The PDK used here is ASAP7 with modified .lib files: the timing, capacitance and power values were changed, while the .lef, .gds and wire RC files are unchanged. All results below are for the modified .lib, and differ from what the original PDK gives.

===== src/rtl/signed_divider_frontend.sv =====
// Request/response front end for the unsigned non-restoring divider core: resolves trivial cases
// locally, launches the core on magnitudes and sign-corrects its result. Define DIV_SIGNED_EN for signed support.
module signed_divider_frontend #(
    parameter int DATA_WIDTH = 16
) (
    input  logic                  clk_i,
    input  logic                  rst_n_i,
    input  logic                  clk_en_i,
    input  logic                  req_valid_i,
    output logic                  req_ready_o,
    input  logic [DATA_WIDTH-1:0] dividend_i,
    input  logic [DATA_WIDTH-1:0] divisor_i,
    input  logic                  signed_i,
    output logic                  rsp_valid_o,
    input  logic                  rsp_ready_i,
    output logic [DATA_WIDTH-1:0] quotient_o,
    output logic [DATA_WIDTH-1:0] remainder_o,
    output logic                  divide_by_zero_o,
    output logic                  overflow_o,
    output logic [DATA_WIDTH-1:0] core_dividend_o,
    output logic [DATA_WIDTH-1:0] core_divisor_o,
    output logic                  core_valid_o,
    input  logic                  core_idle_i,
    input  logic                  core_valid_i,
    input  logic [DATA_WIDTH-1:0] core_quotient_i,
    input  logic [DATA_WIDTH-1:0] core_remainder_i
);
    localparam int W = DATA_WIDTH;
    localparam logic [W-1:0] MIN_VAL = {1'b1, {(W-1){1'b0}}};

    typedef enum logic [1:0] {IDLE, ISSUE, WAIT, RESPOND} state_t;

    state_t         state_q, state_d;
    logic [W-1:0]   quot_q, quot_d;
    logic [W-1:0]   rem_q, rem_d;
    logic           dbz_q, dbz_d;
    logic           ovf_q, ovf_d;
    logic [W-1:0]   mag_a_q, mag_a_d;
    logic [W-1:0]   mag_b_q, mag_b_d;
    logic           launch;

    logic [W-1:0]   mag_a, mag_b;
    logic           ovf_hit;
    logic [W-1:0]   core_q_fixed, core_r_fixed;

`ifdef DIV_SIGNED_EN
    logic           neg_a, neg_b;
    logic           neg_a_q, neg_b_q;

    function automatic logic [W-1:0] negate(input logic [W-1:0] x);
        return (~x) + {{(W-1){1'b0}}, 1'b1};
    endfunction

    assign neg_a        = signed_i & dividend_i[W-1];
    assign neg_b        = signed_i & divisor_i[W-1];
    assign mag_a        = neg_a ? negate(dividend_i) : dividend_i;
    assign mag_b        = neg_b ? negate(divisor_i) : divisor_i;
    assign ovf_hit      = signed_i & (dividend_i == MIN_VAL) & (divisor_i == '1);
    assign core_q_fixed = (neg_a_q ^ neg_b_q) ? negate(core_quotient_i) : core_quotient_i;
    assign core_r_fixed = neg_a_q ? negate(core_remainder_i) : core_remainder_i;

    // Sign flags are captured alongside the operands on every accept.
    always_ff @(posedge clk_i) begin
        if (!rst_n_i) begin
            neg_a_q <= 1'b0;
            neg_b_q <= 1'b0;
        end else if (clk_en_i && state_q == IDLE && req_valid_i) begin
            neg_a_q <= neg_a;
            neg_b_q <= neg_b;
        end
    end
`else
    logic           unused_signed;

    assign unused_signed = signed_i;
    assign mag_a         = dividend_i;
    assign mag_b         = divisor_i;
    assign ovf_hit       = 1'b0;
    assign core_q_fixed  = core_quotient_i;
    assign core_r_fixed  = core_remainder_i;
`endif

    always_comb begin
        state_d = state_q;
        quot_d  = quot_q;
        rem_d   = rem_q;
        dbz_d   = dbz_q;
        ovf_d   = ovf_q;
        mag_a_d = mag_a_q;
        mag_b_d = mag_b_q;
        launch  = 1'b0;
        case (state_q)
            IDLE: begin
                if (req_valid_i) begin
                    mag_a_d = mag_a;
                    mag_b_d = mag_b;
                    dbz_d   = 1'b0;
                    ovf_d   = 1'b0;
                    if (divisor_i == '0) begin
                        quot_d  = '1;
                        rem_d   = dividend_i;
                        dbz_d   = 1'b1;
                        state_d = RESPOND;
                    end else if (ovf_hit) begin
                        quot_d  = MIN_VAL;
                        rem_d   = '0;
                        ovf_d   = 1'b1;
                        state_d = RESPOND;
                    end else if (mag_a < mag_b) begin
                        quot_d  = '0;
                        rem_d   = dividend_i;
                        state_d = RESPOND;
                    end else begin
                        state_d = ISSUE;
                    end
                end
            end
            ISSUE: begin
                if (core_idle_i) begin
                    launch  = 1'b1;
                    state_d = WAIT;
                end
            end
            WAIT: begin
                if (core_valid_i) begin
                    quot_d  = core_q_fixed;
                    rem_d   = core_r_fixed;
                    dbz_d   = 1'b0;
                    ovf_d   = 1'b0;
                    state_d = RESPOND;
                end
            end
            RESPOND: begin
                if (rsp_ready_i) state_d = IDLE;
            end
            default: state_d = IDLE;
        endcase
    end

    always_ff @(posedge clk_i) begin
        if (!rst_n_i) begin
            state_q <= IDLE;
            quot_q  <= '0;
            rem_q   <= '0;
            dbz_q   <= 1'b0;
            ovf_q   <= 1'b0;
            mag_a_q <= '0;
            mag_b_q <= '0;
        end else if (clk_en_i) begin
            state_q <= state_d;
            quot_q  <= quot_d;
            rem_q   <= rem_d;
            dbz_q   <= dbz_d;
            ovf_q   <= ovf_d;
            mag_a_q <= mag_a_d;
            mag_b_q <= mag_b_d;
        end
    end

    // The start pulse only counts on an enabled, non-reset edge, so it is qualified here.
    assign core_valid_o     = launch & clk_en_i & rst_n_i;
    assign req_ready_o      = (state_q == IDLE);
    assign rsp_valid_o      = (state_q == RESPOND);
    assign quotient_o       = quot_q;
    assign remainder_o      = rem_q;
    assign divide_by_zero_o = dbz_q;
    assign overflow_o       = ovf_q;
    assign core_dividend_o  = mag_a_q;
    assign core_divisor_o   = mag_b_q;

endmodule


===== config.mk =====
export PLATFORM = asap7
export DESIGN_NAME = signed_divider_frontend
export DESIGN_NICKNAME = d
export VERILOG_FILES = /design/src/rtl/signed_divider_frontend.sv
export SDC_FILE = /design/constraint.sdc
export NUM_CORES = 1
export LEC_CHECK = 0
export BUFFER_PORTS_ARGS = -buffer_cell BUFx2_ASAP7_75t_R
export CORE_UTILIZATION = 48
export CORNER = TC
export DETAILED_ROUTE_END_ITERATION = 8
export PLACE_DENSITY = 0.79
export SYNTH_ARGS = -nofsm -noshare
export SYNTH_HDL_FRONTEND = slang
export SYNTH_SLANG_ARGS = --single-unit
export TC_NLDM_LIB_FILES = /design/modified/asap7sc7p5t_AO_RVT_TT_nldm_211120.lib /design/modified/asap7sc7p5t_INVBUF_RVT_TT_nldm_220122.lib /design/modified/asap7sc7p5t_OA_RVT_TT_nldm_211120.lib /design/modified/asap7sc7p5t_SIMPLE_RVT_TT_nldm_211120.lib /design/modified/asap7sc7p5t_SEQ_RVT_TT_nldm_220123.lib

===== constraint.sdc =====
# times in ps, capacitances in fF
create_clock -name clk_i -period 370 [get_ports clk_i]
set_input_delay 74 -clock clk_i [delete_from_list [all_inputs] [get_ports clk_i]]
set_output_delay 74 -clock clk_i [all_outputs]
set_load 1 [all_outputs]

===== asap7_excerpts/config.mk =====
# From asap7/config.mk (excerpt)
# The design's config.mk overrides what is set with ?=.
export DONT_USE_CELLS          = *x1p*_ASAP7* *xp*_ASAP7*
export DONT_USE_CELLS          += SDF* ICG*
export IO_PLACER_H             ?= M4
export IO_PLACER_V             ?= M5
export MIN_ROUTING_LAYER       ?= M2
export MIN_CLK_ROUTING_LAYER   ?= M4
export MAX_ROUTING_LAYER       ?= M7

===== asap7_excerpts/tech.lef =====
# From asap7/lef/asap7_tech_1x_201209.lef (excerpt)
LAYER M1
  TYPE ROUTING ;
  DIRECTION VERTICAL ;
  PITCH 0.036 ;
  WIDTH 0.018 ;
END M1
LAYER M2
  TYPE ROUTING ;
  DIRECTION HORIZONTAL ;
  WIDTH 0.018 ;
  PITCH 0.045 0.036 ;
END M2
LAYER M3
  TYPE ROUTING ;
  DIRECTION VERTICAL ;
  PITCH 0.036 ;
  WIDTH 0.018 ;
END M3
LAYER M4
  TYPE ROUTING ;
  DIRECTION HORIZONTAL ;
  PITCH 0.048 ;
  WIDTH 0.024 ;
END M4
LAYER M5
  TYPE ROUTING ;
  DIRECTION VERTICAL ;
  PITCH 0.048 ;
  WIDTH 0.024 ;
END M5
LAYER M6
  TYPE ROUTING ;
  DIRECTION HORIZONTAL ;
  PITCH 0.064 ;
  WIDTH 0.032 ;
END M6
LAYER M7
  TYPE ROUTING ;
  DIRECTION VERTICAL ;
  PITCH 0.064 ;
  WIDTH 0.032 ;
  TYPE ROUTING ;
  DIRECTION VERTICAL ;
END M7
# From asap7/lef/asap7sc7p5t_28_R_1x_220121a.lef (excerpt)
SITE asap7sc7p5t
  CLASS CORE ;
  SIZE 0.054 BY 0.270 ;
END asap7sc7p5t

===== asap7_excerpts/setRC.tcl =====
# From asap7/setRC.tcl (excerpt)
# Resistance in kohm and capacitance in fF, per um of wire. Final timing uses extracted values instead.
set_layer_rc -layer M2 -resistance 4.62311E-02 -capacitance 1.84542E-01
set_layer_rc -layer M3 -resistance 3.63251E-02 -capacitance 1.53955E-01
set_layer_rc -layer M4 -resistance 2.03083E-02 -capacitance 1.89434E-01
set_layer_rc -layer M5 -resistance 1.93005E-02 -capacitance 1.71593E-01
set_layer_rc -layer M6 -resistance 1.18619E-02 -capacitance 1.76146E-01
set_layer_rc -layer M7 -resistance 1.25311E-02 -capacitance 1.47030E-01
set_wire_rc -signal -resistance 3.23151E-02 -capacitance 1.73323E-01
set_wire_rc -clock -resistance 5.13971E-02 -capacitance 1.44549E-01

===== asap7_excerpts/modified/cells.lib =====
/* modified .lib (not the original values) */
/* An excerpt, not the whole library; the values are the modified ones that the flow read. Cells:
   for some kinds of gate, the type with the most instances after synthesis. Some cells of the worst
   setup path after layout are included. Delay tables are given for some arcs of that path, cut to
   the rows and columns near its slews and loads. Of an arc's conditions, only those that set its
   delay on the path are kept. Further tables are examples, with their first few index points only.
   Units and nominal conditions, the same in each file, are given once. Other cells, attributes and
   tables are omitted. */
/* /design/modified/asap7sc7p5t_AO_RVT_TT_nldm_211120.lib (modified) */
library (asap7sc7p5t_AO_RVT_TT_nldm_211120) {
  delay_model : table_lookup;
  capacitive_load_unit (1,ff);
  leakage_power_unit : "1pW";
  time_unit : "1ps";
  voltage_unit : "1V";
  nom_voltage : 0.7;
  lu_table_template (delay_template_7x7_x1) {
    variable_1 : input_net_transition;
    variable_2 : total_output_net_capacitance;
  }
  cell (AO21x1_ASAP7_75t_R) {
    area : 0.08748;
    leakage_power () {
      value : 80.0798;
    }
    pin (Y) {
      direction : output;
      function : "(A1 * A2) + (B)";
    }
    pin (A1) {
      direction : input;
      capacitance : 0.405898;
    }
    pin (A2) {
      direction : input;
      capacitance : 0.416115;
    }
    pin (B) {
      direction : input;
      capacitance : 0.416638;
    }
  }
  cell (AO32x1_ASAP7_75t_R) {
    area : 0.11664;
    pin (Y) {
      direction : output;
      function : "(A1 * A2 * A3) + (B1 * B2)";
      timing () {
        related_pin : "A2";
        timing_sense : positive_unate;
        timing_type : combinational;
        when : "(A1 * A3 * B1 * !B2)";
        cell_fall (delay_template_7x7_x1) {
          index_1 ("20, 40, 80");
          index_2 ("0.72, 1.44");
          values ( \
            "43.3119, 47.965", \
            "50.19, 54.8546", \
            "60.8274, 65.7049" \
          );
        }
      }
    }
    pin (A1) {
      direction : input;
      capacitance : 0.366751;
    }
    pin (A2) {
      direction : input;
      capacitance : 0.304317;
    }
    pin (A3) {
      direction : input;
      capacitance : 0.339689;
    }
    pin (B1) {
      direction : input;
      capacitance : 0.323427;
    }
    pin (B2) {
      direction : input;
      capacitance : 0.292827;
    }
  }
}
/* /design/modified/asap7sc7p5t_INVBUF_RVT_TT_nldm_220122.lib (modified) */
library (asap7sc7p5t_INVBUF_RVT_TT_nldm_211120) {
  lu_table_template (delay_template_7x7_x1) {
    variable_1 : input_net_transition;
    variable_2 : total_output_net_capacitance;
  }
  cell (BUFx2_ASAP7_75t_R) {
    area : 0.0729;
    leakage_power () {
      value : 92.7697;
    }
    pin (Y) {
      direction : output;
      function : "A";
    }
    pin (A) {
      direction : input;
      capacitance : 0.454137;
    }
  }
  cell (BUFx6f_ASAP7_75t_R) {
    area : 0.1458;
    pin (Y) {
      direction : output;
      function : "A";
      timing () {
        related_pin : "A";
        timing_sense : positive_unate;
        timing_type : combinational;
        cell_fall (delay_template_7x7_x1) {
          index_1 ("5, 10");
          index_2 ("2.88, 5.76, 11.52");
          values ( \
            "15.3801, 17.5612, 21.2082", \
            "17.1552, 19.3381, 22.9925" \
          );
        }
      }
    }
    pin (A) {
      direction : input;
      capacitance : 1.02244;
    }
  }
  cell (INVx1_ASAP7_75t_R) {
    area : 0.04374;
    leakage_power () {
      value : 30.1837;
    }
    pin (Y) {
      direction : output;
      function : "!A";
      timing () {
        related_pin : "A";
        timing_sense : negative_unate;
        timing_type : combinational;
        cell_rise (delay_template_7x7_x1) {
          index_1 ("5, 10, 20");
          index_2 ("0.72, 1.44");
          values ( \
            "9.25558, 13.1873", \
            "11.6571, 15.5653", \
            "15.5349, 20.4599" \
          );
        }
      }
    }
    pin (A) {
      direction : input;
      capacitance : 0.595131;
    }
  }
}
/* /design/modified/asap7sc7p5t_OA_RVT_TT_nldm_211120.lib (modified) */
library (asap7sc7p5t_OA_RVT_TT_nldm_211120) {
  lu_table_template (delay_template_7x7_x1) {
    variable_1 : input_net_transition;
    variable_2 : total_output_net_capacitance;
  }
  power_lut_template (power_template_7x7_x1) {
    variable_1 : input_transition_time;
    variable_2 : total_output_net_capacitance;
  }
  cell (OA211x2_ASAP7_75t_R) {
    area : 0.11664;
    leakage_power () {
      value : 63.3784;
    }
    pin (Y) {
      direction : output;
      function : "(A1 * B * C) + (A2 * B * C)";
      timing () {
        related_pin : "A1";
        timing_sense : positive_unate;
        timing_type : combinational;
        cell_rise (delay_template_7x7_x1) {
          index_1 ("5, 10, 20");
          index_2 ("1.44, 2.88, 5.76");
          values ( \
            "29.4356, 34.1201, 41.9414", \
            "31.0122, 35.7026, 43.5146", \
            "34.4753, 39.1487, 46.9377" \
          );
        }
      }
      internal_power () {
        related_pin : "C";
        when : "(!A1 * A2 * B)";
        rise_power (power_template_7x7_x1) {
          index_1 ("5, 10, 20");
          index_2 ("1.44, 2.88");
          values ( \
            "0.220766, 0.228017", \
            "0.218453, 0.225868", \
            "0.216807, 0.223653" \
          );
        }
      }
    }
    pin (A1) {
      direction : input;
      capacitance : 0.483211;
    }
    pin (A2) {
      direction : input;
      capacitance : 0.511739;
    }
    pin (B) {
      direction : input;
      capacitance : 0.389874;
    }
    pin (C) {
      direction : input;
      capacitance : 0.400409;
    }
  }
}
/* /design/modified/asap7sc7p5t_SIMPLE_RVT_TT_nldm_211120.lib (modified) */
library (asap7sc7p5t_SIMPLE_RVT_TT_nldm_211120) {
  lu_table_template (delay_template_7x7_x1) {
    variable_1 : input_net_transition;
    variable_2 : total_output_net_capacitance;
  }
  power_lut_template (power_template_7x7_x1) {
    variable_1 : input_transition_time;
    variable_2 : total_output_net_capacitance;
  }
  cell (AND2x2_ASAP7_75t_R) {
    area : 0.08748;
    leakage_power () {
      value : 56.9187;
    }
    pin (Y) {
      direction : output;
      function : "(A * B)";
      timing () {
        related_pin : "A";
        timing_sense : positive_unate;
        timing_type : combinational;
        cell_rise (delay_template_7x7_x1) {
          index_1 ("5, 10");
          index_2 ("1.44, 2.88");
          values ( \
            "33.9454, 40.2049", \
            "36.0613, 42.302" \
          );
        }
      }
    }
    pin (A) {
      direction : input;
      capacitance : 0.376994;
    }
    pin (B) {
      direction : input;
      capacitance : 0.410531;
    }
  }
  cell (MAJx2_ASAP7_75t_R) {
    area : 0.13122;
    leakage_power () {
      value : 78.6564;
    }
    pin (Y) {
      direction : output;
      function : "(A * B) + (A * C) + (B * C)";
      timing () {
        related_pin : "A";
        timing_sense : positive_unate;
        timing_type : combinational;
        cell_rise (delay_template_7x7_x1) {
          index_1 ("5, 10, 20");
          index_2 ("1.44, 2.88");
          values ( \
            "23.7691, 27.9868", \
            "25.3871, 29.5964", \
            "28.935, 33.1279" \
          );
        }
      }
    }
    pin (A) {
      direction : input;
      capacitance : 0.603594;
    }
    pin (B) {
      direction : input;
      capacitance : 1.13899;
    }
    pin (C) {
      direction : input;
      capacitance : 0.9686;
    }
  }
  cell (NAND2x1_ASAP7_75t_R) {
    area : 0.08748;
    leakage_power () {
      value : 60.2154;
    }
    pin (Y) {
      direction : output;
      function : "(!A) + (!B)";
      timing () {
        related_pin : "A";
        timing_sense : negative_unate;
        timing_type : combinational;
        cell_rise (delay_template_7x7_x1) {
          index_1 ("5, 10, 20");
          index_2 ("0.72, 1.44");
          values ( \
            "11.5186, 14.8088", \
            "13.4227, 16.8209", \
            "17.4833, 20.8175" \
          );
        }
      }
      internal_power () {
        related_pin : "B";
        rise_power (power_template_7x7_x1) {
          index_1 ("5, 10, 20");
          index_2 ("0.72, 1.44");
          values ( \
            "0.201651, 0.209672", \
            "0.193718, 0.200002", \
            "0.18587, 0.190652" \
          );
        }
      }
    }
    pin (A) {
      direction : input;
      capacitance : 0.821852;
    }
    pin (B) {
      direction : input;
      capacitance : 0.821975;
    }
  }
  cell (NOR2x1_ASAP7_75t_R) {
    area : 0.08748;
    leakage_power () {
      value : 50.8789;
    }
    pin (Y) {
      direction : output;
      function : "(!A * !B)";
      timing () {
        related_pin : "A";
        timing_sense : negative_unate;
        timing_type : combinational;
        cell_rise (delay_template_7x7_x1) {
          index_1 ("5, 10, 20");
          index_2 ("0.72, 1.44");
          values ( \
            "13.4844, 17.5607", \
            "15.669, 19.7775", \
            "19.1375, 23.7092" \
          );
        }
      }
    }
    pin (A) {
      direction : input;
      capacitance : 0.720979;
    }
    pin (B) {
      direction : input;
      capacitance : 0.73237;
    }
  }
  cell (OR3x1_ASAP7_75t_R) {
    area : 0.08748;
    pin (Y) {
      direction : output;
      function : "(A) + (B) + (C)";
      timing () {
        related_pin : "A";
        timing_sense : positive_unate;
        timing_type : combinational;
        cell_fall (delay_template_7x7_x1) {
          index_1 ("20, 40");
          index_2 ("0.72, 1.44, 2.88");
          values ( \
            "50.415, 56.5129, 66.5664", \
            "59.7178, 65.9535, 76.1156" \
          );
        }
      }
    }
    pin (A) {
      direction : input;
      capacitance : 0.508698;
    }
    pin (B) {
      direction : input;
      capacitance : 0.475633;
    }
    pin (C) {
      direction : input;
      capacitance : 0.475879;
    }
  }
  cell (OR4x1_ASAP7_75t_R) {
    area : 0.10206;
    pin (Y) {
      direction : output;
      function : "(A) + (B) + (C) + (D)";
      timing () {
        related_pin : "C";
        timing_sense : positive_unate;
        timing_type : combinational;
        cell_fall (delay_template_7x7_x1) {
          index_1 ("5, 10");
          index_2 ("0.72, 1.44, 2.88");
          values ( \
            "61.1543, 68.0629, 79.3103", \
            "62.9376, 69.8578, 81.0893" \
          );
        }
      }
    }
    pin (A) {
      direction : input;
      capacitance : 0.51271;
    }
    pin (B) {
      direction : input;
      capacitance : 0.474595;
    }
    pin (C) {
      direction : input;
      capacitance : 0.471088;
    }
    pin (D) {
      direction : input;
      capacitance : 0.48782;
    }
  }
  cell (OR5x1_ASAP7_75t_R) {
    area : 0.11664;
    leakage_power () {
      value : 59.153;
    }
    pin (Y) {
      direction : output;
      function : "(A) + (B) + (C) + (D) + (E)";
      timing () {
        related_pin : "C";
        timing_sense : positive_unate;
        timing_type : combinational;
        cell_fall (delay_template_7x7_x1) {
          index_1 ("20, 40");
          index_2 ("0.72, 1.44");
          values ( \
            "78.4751, 86.188", \
            "85.0381, 92.7919" \
          );
        }
      }
    }
    pin (A) {
      direction : input;
      capacitance : 0.444328;
    }
    pin (B) {
      direction : input;
      capacitance : 0.403914;
    }
    pin (C) {
      direction : input;
      capacitance : 0.402485;
    }
    pin (D) {
      direction : input;
      capacitance : 0.403027;
    }
    pin (E) {
      direction : input;
      capacitance : 0.435112;
    }
  }
  cell (TIELOx1_ASAP7_75t_R) {
    area : 0.04374;
    leakage_power () {
      value : 0.894019;
    }
    pin (L) {
      direction : output;
      function : "0";
    }
  }
  cell (XNOR2x1_ASAP7_75t_R) {
    area : 0.17496;
    leakage_power () {
      value : 132.438;
    }
    pin (Y) {
      direction : output;
      function : "(A * B) + (!A * !B)";
      timing () {
        related_pin : "A";
        timing_sense : positive_unate;
        timing_type : combinational;
        when : "B";
        cell_rise (delay_template_7x7_x1) {
          index_1 ("5, 10, 20");
          index_2 ("0.72, 1.44");
          values ( \
            "32.4025, 36.0553", \
            "34.8157, 38.3078", \
            "40.078, 43.5526" \
          );
        }
      }
    }
    pin (A) {
      direction : input;
      capacitance : 1.21565;
    }
    pin (B) {
      direction : input;
      capacitance : 1.21308;
    }
  }
}
/* /design/modified/asap7sc7p5t_SEQ_RVT_TT_nldm_220123.lib (modified) */
library (asap7sc7p5t_SEQ_RVT_TT_nldm_220123) {
  lu_table_template (delay_template_7x7) {
    variable_1 : input_net_transition;
    variable_2 : total_output_net_capacitance;
  }
  power_lut_template (passive_power_template_7x1) {
    variable_1 : input_transition_time;
  }
  cell (DFFHQNx1_ASAP7_75t_R) {
    area : 0.2916;
    leakage_power () {
      value : 94.1922;
    }
    pin (QN) {
      direction : output;
      function : "IQN";
      timing () {
        related_pin : "CLK";
        timing_sense : non_unate;
        timing_type : rising_edge;
        cell_rise (delay_template_7x7) {
          index_1 ("5, 10, 20");
          index_2 ("0.72, 1.44");
          values ( \
            "76.4235, 84.3664", \
            "79.2364, 87.1882", \
            "84.5474, 92.5015" \
          );
        }
      }
    }
    pin (CLK) {
      direction : input;
      capacitance : 0.351305;
      internal_power () {
        when : "(!D * !QN)";
        fall_power (passive_power_template_7x1) {
          index_1 ("5, 10, 20");
          values ( \
            "0.975523, 0.969689, 0.95966" \
          );
        }
      }
    }
    pin (D) {
      direction : input;
      capacitance : 0.413528;
    }
    ff (IQN,IQNN) {
      clocked_on : "CLK";
      next_state : "!D";
    }
  }
}

The following results are with the modified .lib, not the original.
## Use of the excerpt's cells after synthesis

Cells by type:

| cell | count | area of all instances (um^2) |
|---|---|---|
| INVx1 | 91 | 3.980 |
| DFFHQNx1 | 67 | 19.537 |
| NAND2x1 | 65 | 5.686 |
| OA211x2 | 56 | 6.532 |
| AO21x1 | 35 | 3.062 |
| BUFx2 | 28 | 2.041 |
| AND2x2 | 21 | 1.837 |
| NOR2x1 | 5 | 0.437 |
| XNOR2x1 | 4 | 0.700 |
| BUFx6f | 3 | 0.437 |
| AO32x1 | 3 | 0.350 |
| OR5x1 | 2 | 0.233 |
| OR4x1 | 2 | 0.204 |
| OR3x1 | 2 | 0.175 |
| MAJx2 | 1 | 0.131 |
| TIELOx1 | 1 | 0.044 |
| types not in the excerpt (20) | 68 | 11.081 |
| all cells | 454 | 56.468 |

## Cell delays on the worst setup path of the routed design

Extracted parasitics: loads include the wires, and delays are computed at the effective capacitance, not at the whole load.

- Path kind: input-to-reg
- Arrival at the input port: 74.0 ps

Arcs:

| cell | arc | transitions | input wire delay (ps) | input slew (ps) | fanout | load (fF) | arc delay (ps) |
|---|---|---|---|---|---|---|---|
| BUFx6f | A to Y | fall to fall | 0.1 | 0.2 | 3 | 2.10 | 13.0 |
| OR4x1 | C to Y | fall to fall | 0.3 | 6.8 | 1 | 0.83 | 62.8 |
| OR5x1 | C to Y | fall to fall | 0.1 | 24.8 | 2 | 1.39 | 87.2 |
| OR3x1 | A to Y | fall to fall | 0.1 | 36.1 | 3 | 1.65 | 65.5 |
| AO32x1 | A2 to Y | fall to fall | 0.2 | 32.1 | 1 | 0.67 | 47.2 |
| OR2x2 | B to Y | fall to fall | 0.1 | 16.0 | 1 | 0.92 | 42.1 |
| AOI211x1 | C to Y | fall to rise | 0.1 | 19.9 | 1 | 0.57 | 21.0 |

- Arrival: 413.9 ps
- Data required time: 403.4 ps
- Setup slack: -10.5 ps

The following results are with the modified .lib, not the original.
==> impl_metrics.json <==
{
  "outcome": "finished, violations left",
  "violations": "setup timing",
  "final_common_cell": "BUFx2",
  "min_period_ps": 380.5,
  "crit_arrival_ps": 414,
  "clockBufferDepth": 2,
  "final-setup-viol-count": 2,
  "final_cell_mix": "132 x BUFx2, 90 x INVx1, 67 x DFFHQNx1",
  "cp.required_ps": 403,
  "path_cells": "BUFx6f > OR4x1 > OR5x1 > OR3x1 > AO32x1 > OR2x2 > AOI211x1",
  "core_area_sq_um": 113.7,
  "crit_type": "primary input to flop",
  "drt-wirelength-per-cell_um": 1.902,
  "critPathMaxFanout": 3,
  "critPathSlowestCell": "OR5x1",
  "syn-num-nets": 526,
  "worst_slack_ps": -10.52,
  "die_area_sq_um": 165.0,
  "syn-instance-count": 454,
  "place.gp.congestion": 0.5810,
  "io_buffers": 138,
  "vias": 4737,
  "wl_m4_um": 160,
  "area_delta_synth_final_pct": 30.98,
  "hold_viol_final": 0,
  "total_power_uw": 780.5,
  "max_freq_ghz": 2.628,
  "dp_hpwl_um": 1069,
  "grt_max_degree": 65,
  "wl_m2_um": 490,
  "fin_worst_skew_ps": 2.510,
  "dieWidth_um": 12.85,
  "avgViaCountPerCell": 6.653,
  "grt_overflow_total": 0,
  "seq_area_frac_synth": 0.3460,
  "finalSetupTns_ps": -19.91,
  "ios": 141,
  "clkTransAtPathRegs_ps": 18,
  "final_cells": 712,
  "post-route-util": 0.6504,
  "cellPowerDensity_nw_per_um2": 10550,
  "ys_ff_latch": 67,
  "cts-hold-fix-buffers": 0,
  "die_y_um": 12.85,
  "cap_violations": 0,
  "synth_area_sq_um": 56.47,
  "slew_headroom": 0.5899,
  "crit_buf_inv": 1,
  "drc": 0,
  "slew_viol_final": 0,
  "worstMarginPinSlew_ps": 131.2,
  "fin_crit_sh": 1.028,
  "rows": 39,
  "wl_m3_um": 636,
  "cts-buffers-inserted": 9,
  "stdcell_area_sq_um": 73.96,
  "htreeDepth": 3,
  "diodes": 0,
  "cts_tree": "done",
  "yosysUniqueCellTypes": 36,
  "clkLatencyLatePin_ps": 56,
  "register_area_sq_um": 19.54,
  "ir_drop_mv": 5.443,
  "layout-drive-gt1-share": 0.4874,
  "hold_class": "primary input to flop",
  "initial_core_util": 0.4965,
  "cp_slowest_stage_delay_ps": 87,
  "multi_input_area_sq_um": 30.01,
  "drt_iter0_markers": 91,
  "cts.sinks": 67,
  "pre_cts_ws_ps": -74.12,
  "grt_pass1_vias": 4685,
  "firstDrtPassIters": 4,
  "start_kind": "primary input",
  "rsz0062_at_grt": "true",
  "syn_area_per_cell_sq_um": 0.1244,
  "p_leak_nw": 36.40,
  "path_delay_family": "simple AND/OR/NAND/NOR gates",
  "wirelength_um": 1354,
  "top_layer": "M5",
  "whs_ps": 42.27,
  "grt_usage": 0.09923,
  "synth_warnings": 1,
  "root_buffer": "BUFx4",
  "postPlaceCellArea_sq_um": 71.03,
  "grt_pass1_wl_um": 2142,
  "nets": 701,
  "num-fill-cells": 611,
  "dp.cells": 689,
  "ant_nets": 0,
  "endpoint_kind": "flop"
}
==> cells by family (layout without fill, tap and decap cells) <==
logic type,after synthesis,in the layout,synth area share
adders and majority gates,1,1,0.002324
DFF,67,67,0.3460
other,1,1,0.0007746
xor gates and xnor gates,7,7,0.02091
and+or+nand+nor,109,109,0.1751
buffers and inverters,125,305,0.1221
AOI/OAI and AO/OA,144,144,0.3328
==> worst reg2reg max path: stages, from the launching register on <==
cell and delay (ps):
DFFHQNx1 92, BUFx3 29, INVx2 10, BUFx3 18
AO21x1 30, NAND3x1 17, BUFx3 31, AO32x1 50
OR2x2 42, AOI211x1 21
==> state kept, by name, summed over array words and instances, names as in the netlist <==
| signal | flops |
|---|---|
| remainder_o | 16 |
| divide_by_zero_o | 1 |
| state_q | 2 |
| core_divisor_o | 16 |
| quotient_o | 16 |
| core_dividend_o | 16 |
==> metal layers <==
metal / up-vias / track usage
M6: 0 / 0
M2: 2452 / 0.2061
M3: 308 / 0.1946
M1: 1893 / -
M7: - / 0
M4: 84 / 0.04978
M5: 0 / 0.03643
==> synthesized netlist by cell type <==
cell type | count | area share
INVx1 | 91 | 0.070
DFFHQNx1 | 67 | 0.35
NAND2x1 | 65 | 0.10
OA211x2 | 56 | 0.12
AO21x1 | 35 | 0.054
AOI221x1 | 30 | 0.11
BUFx2 | 28 | 0.036
AND2x2 | 21 | 0.033
AND3x1 | 5 | 0.0077
NOR2x1 | 5 | 0.0077
OA21x2 | 4 | 0.0072
XNOR2x1 | 4 | 0.012
AO32x1 | 3 | 0.0062
BUFx6f | 3 | 0.0077
OA22x2 | 3 | 0.0077
XNOR2x2 | 3 | 0.0085
AND5x1 | 2 | 0.0041
AO221x1 | 2 | 0.0052
AO22x1 | 2 | 0.0046
AOI211x1 | 2 | 0.0062
AOI22x1 | 2 | 0.0052
NAND3x1 | 2 | 0.0057
OAI22x1 | 2 | 0.0052
OR2x2 | 2 | 0.0031
OR3x1 | 2 | 0.0031
OR4x1 | 2 | 0.0036
OR5x1 | 2 | 0.0041
AO21x2 | 1 | 0.0018
AO222x2 | 1 | 0.0031
BUFx12f | 1 | 0.0046
BUFx4f | 1 | 0.0021
INVx2 | 1 | 0.0010
MAJx2 | 1 | 0.0023
NAND2x2 | 1 | 0.0026
OAI21x1 | 1 | 0.0021
TIELOx1 | 1 | 0.00077
==> final timing paths <==
path                                startpoint                 to  slack [ps]  depth (start not counted)
worst min register to register  quotient_o[11]     quotient_o[11]          96                          1
worst max-delay path              divisor_i[0]      quotient_o[5]         -11                          7
worst max register to register      state_q[1]      quotient_o[5]           8                          9
worst min-delay path              divisor_i[0]  core_divisor_o[0]          42                          2
==> what timing repair did <==
action	4_1_cts	5_1_grt
setup buffers	1	6
endpoints found under the setup margin	2	16
gates resized for setup	10	14
pin swaps	5	11
gates cloned	0	1
==> power breakdown <==
part | internal [mW] | total, mW | switching, mW
Clock | 0.0835 | 0.147 | 0.0630
Sequential | 0.418 | 0.432 | 0.0131
Combinational | 0.119 | 0.202 | 0.0835
Total | 0.621 | 0.781 | 0.160
==> cell type report <==
type                            instances  share of cell area
Tie cell                                1           0.0005914
Inverter                               92             0.05480
Sequential cell                        67              0.2641
Tap cell                               78             0.03075
Clock inverter                          3            0.002563
Clock buffer                           13             0.01991
Timing Repair Buffer                  197              0.2216
Multi-Input combinational cell        261              0.4057
No activity file was read; power rests on OpenSTA's default activity.
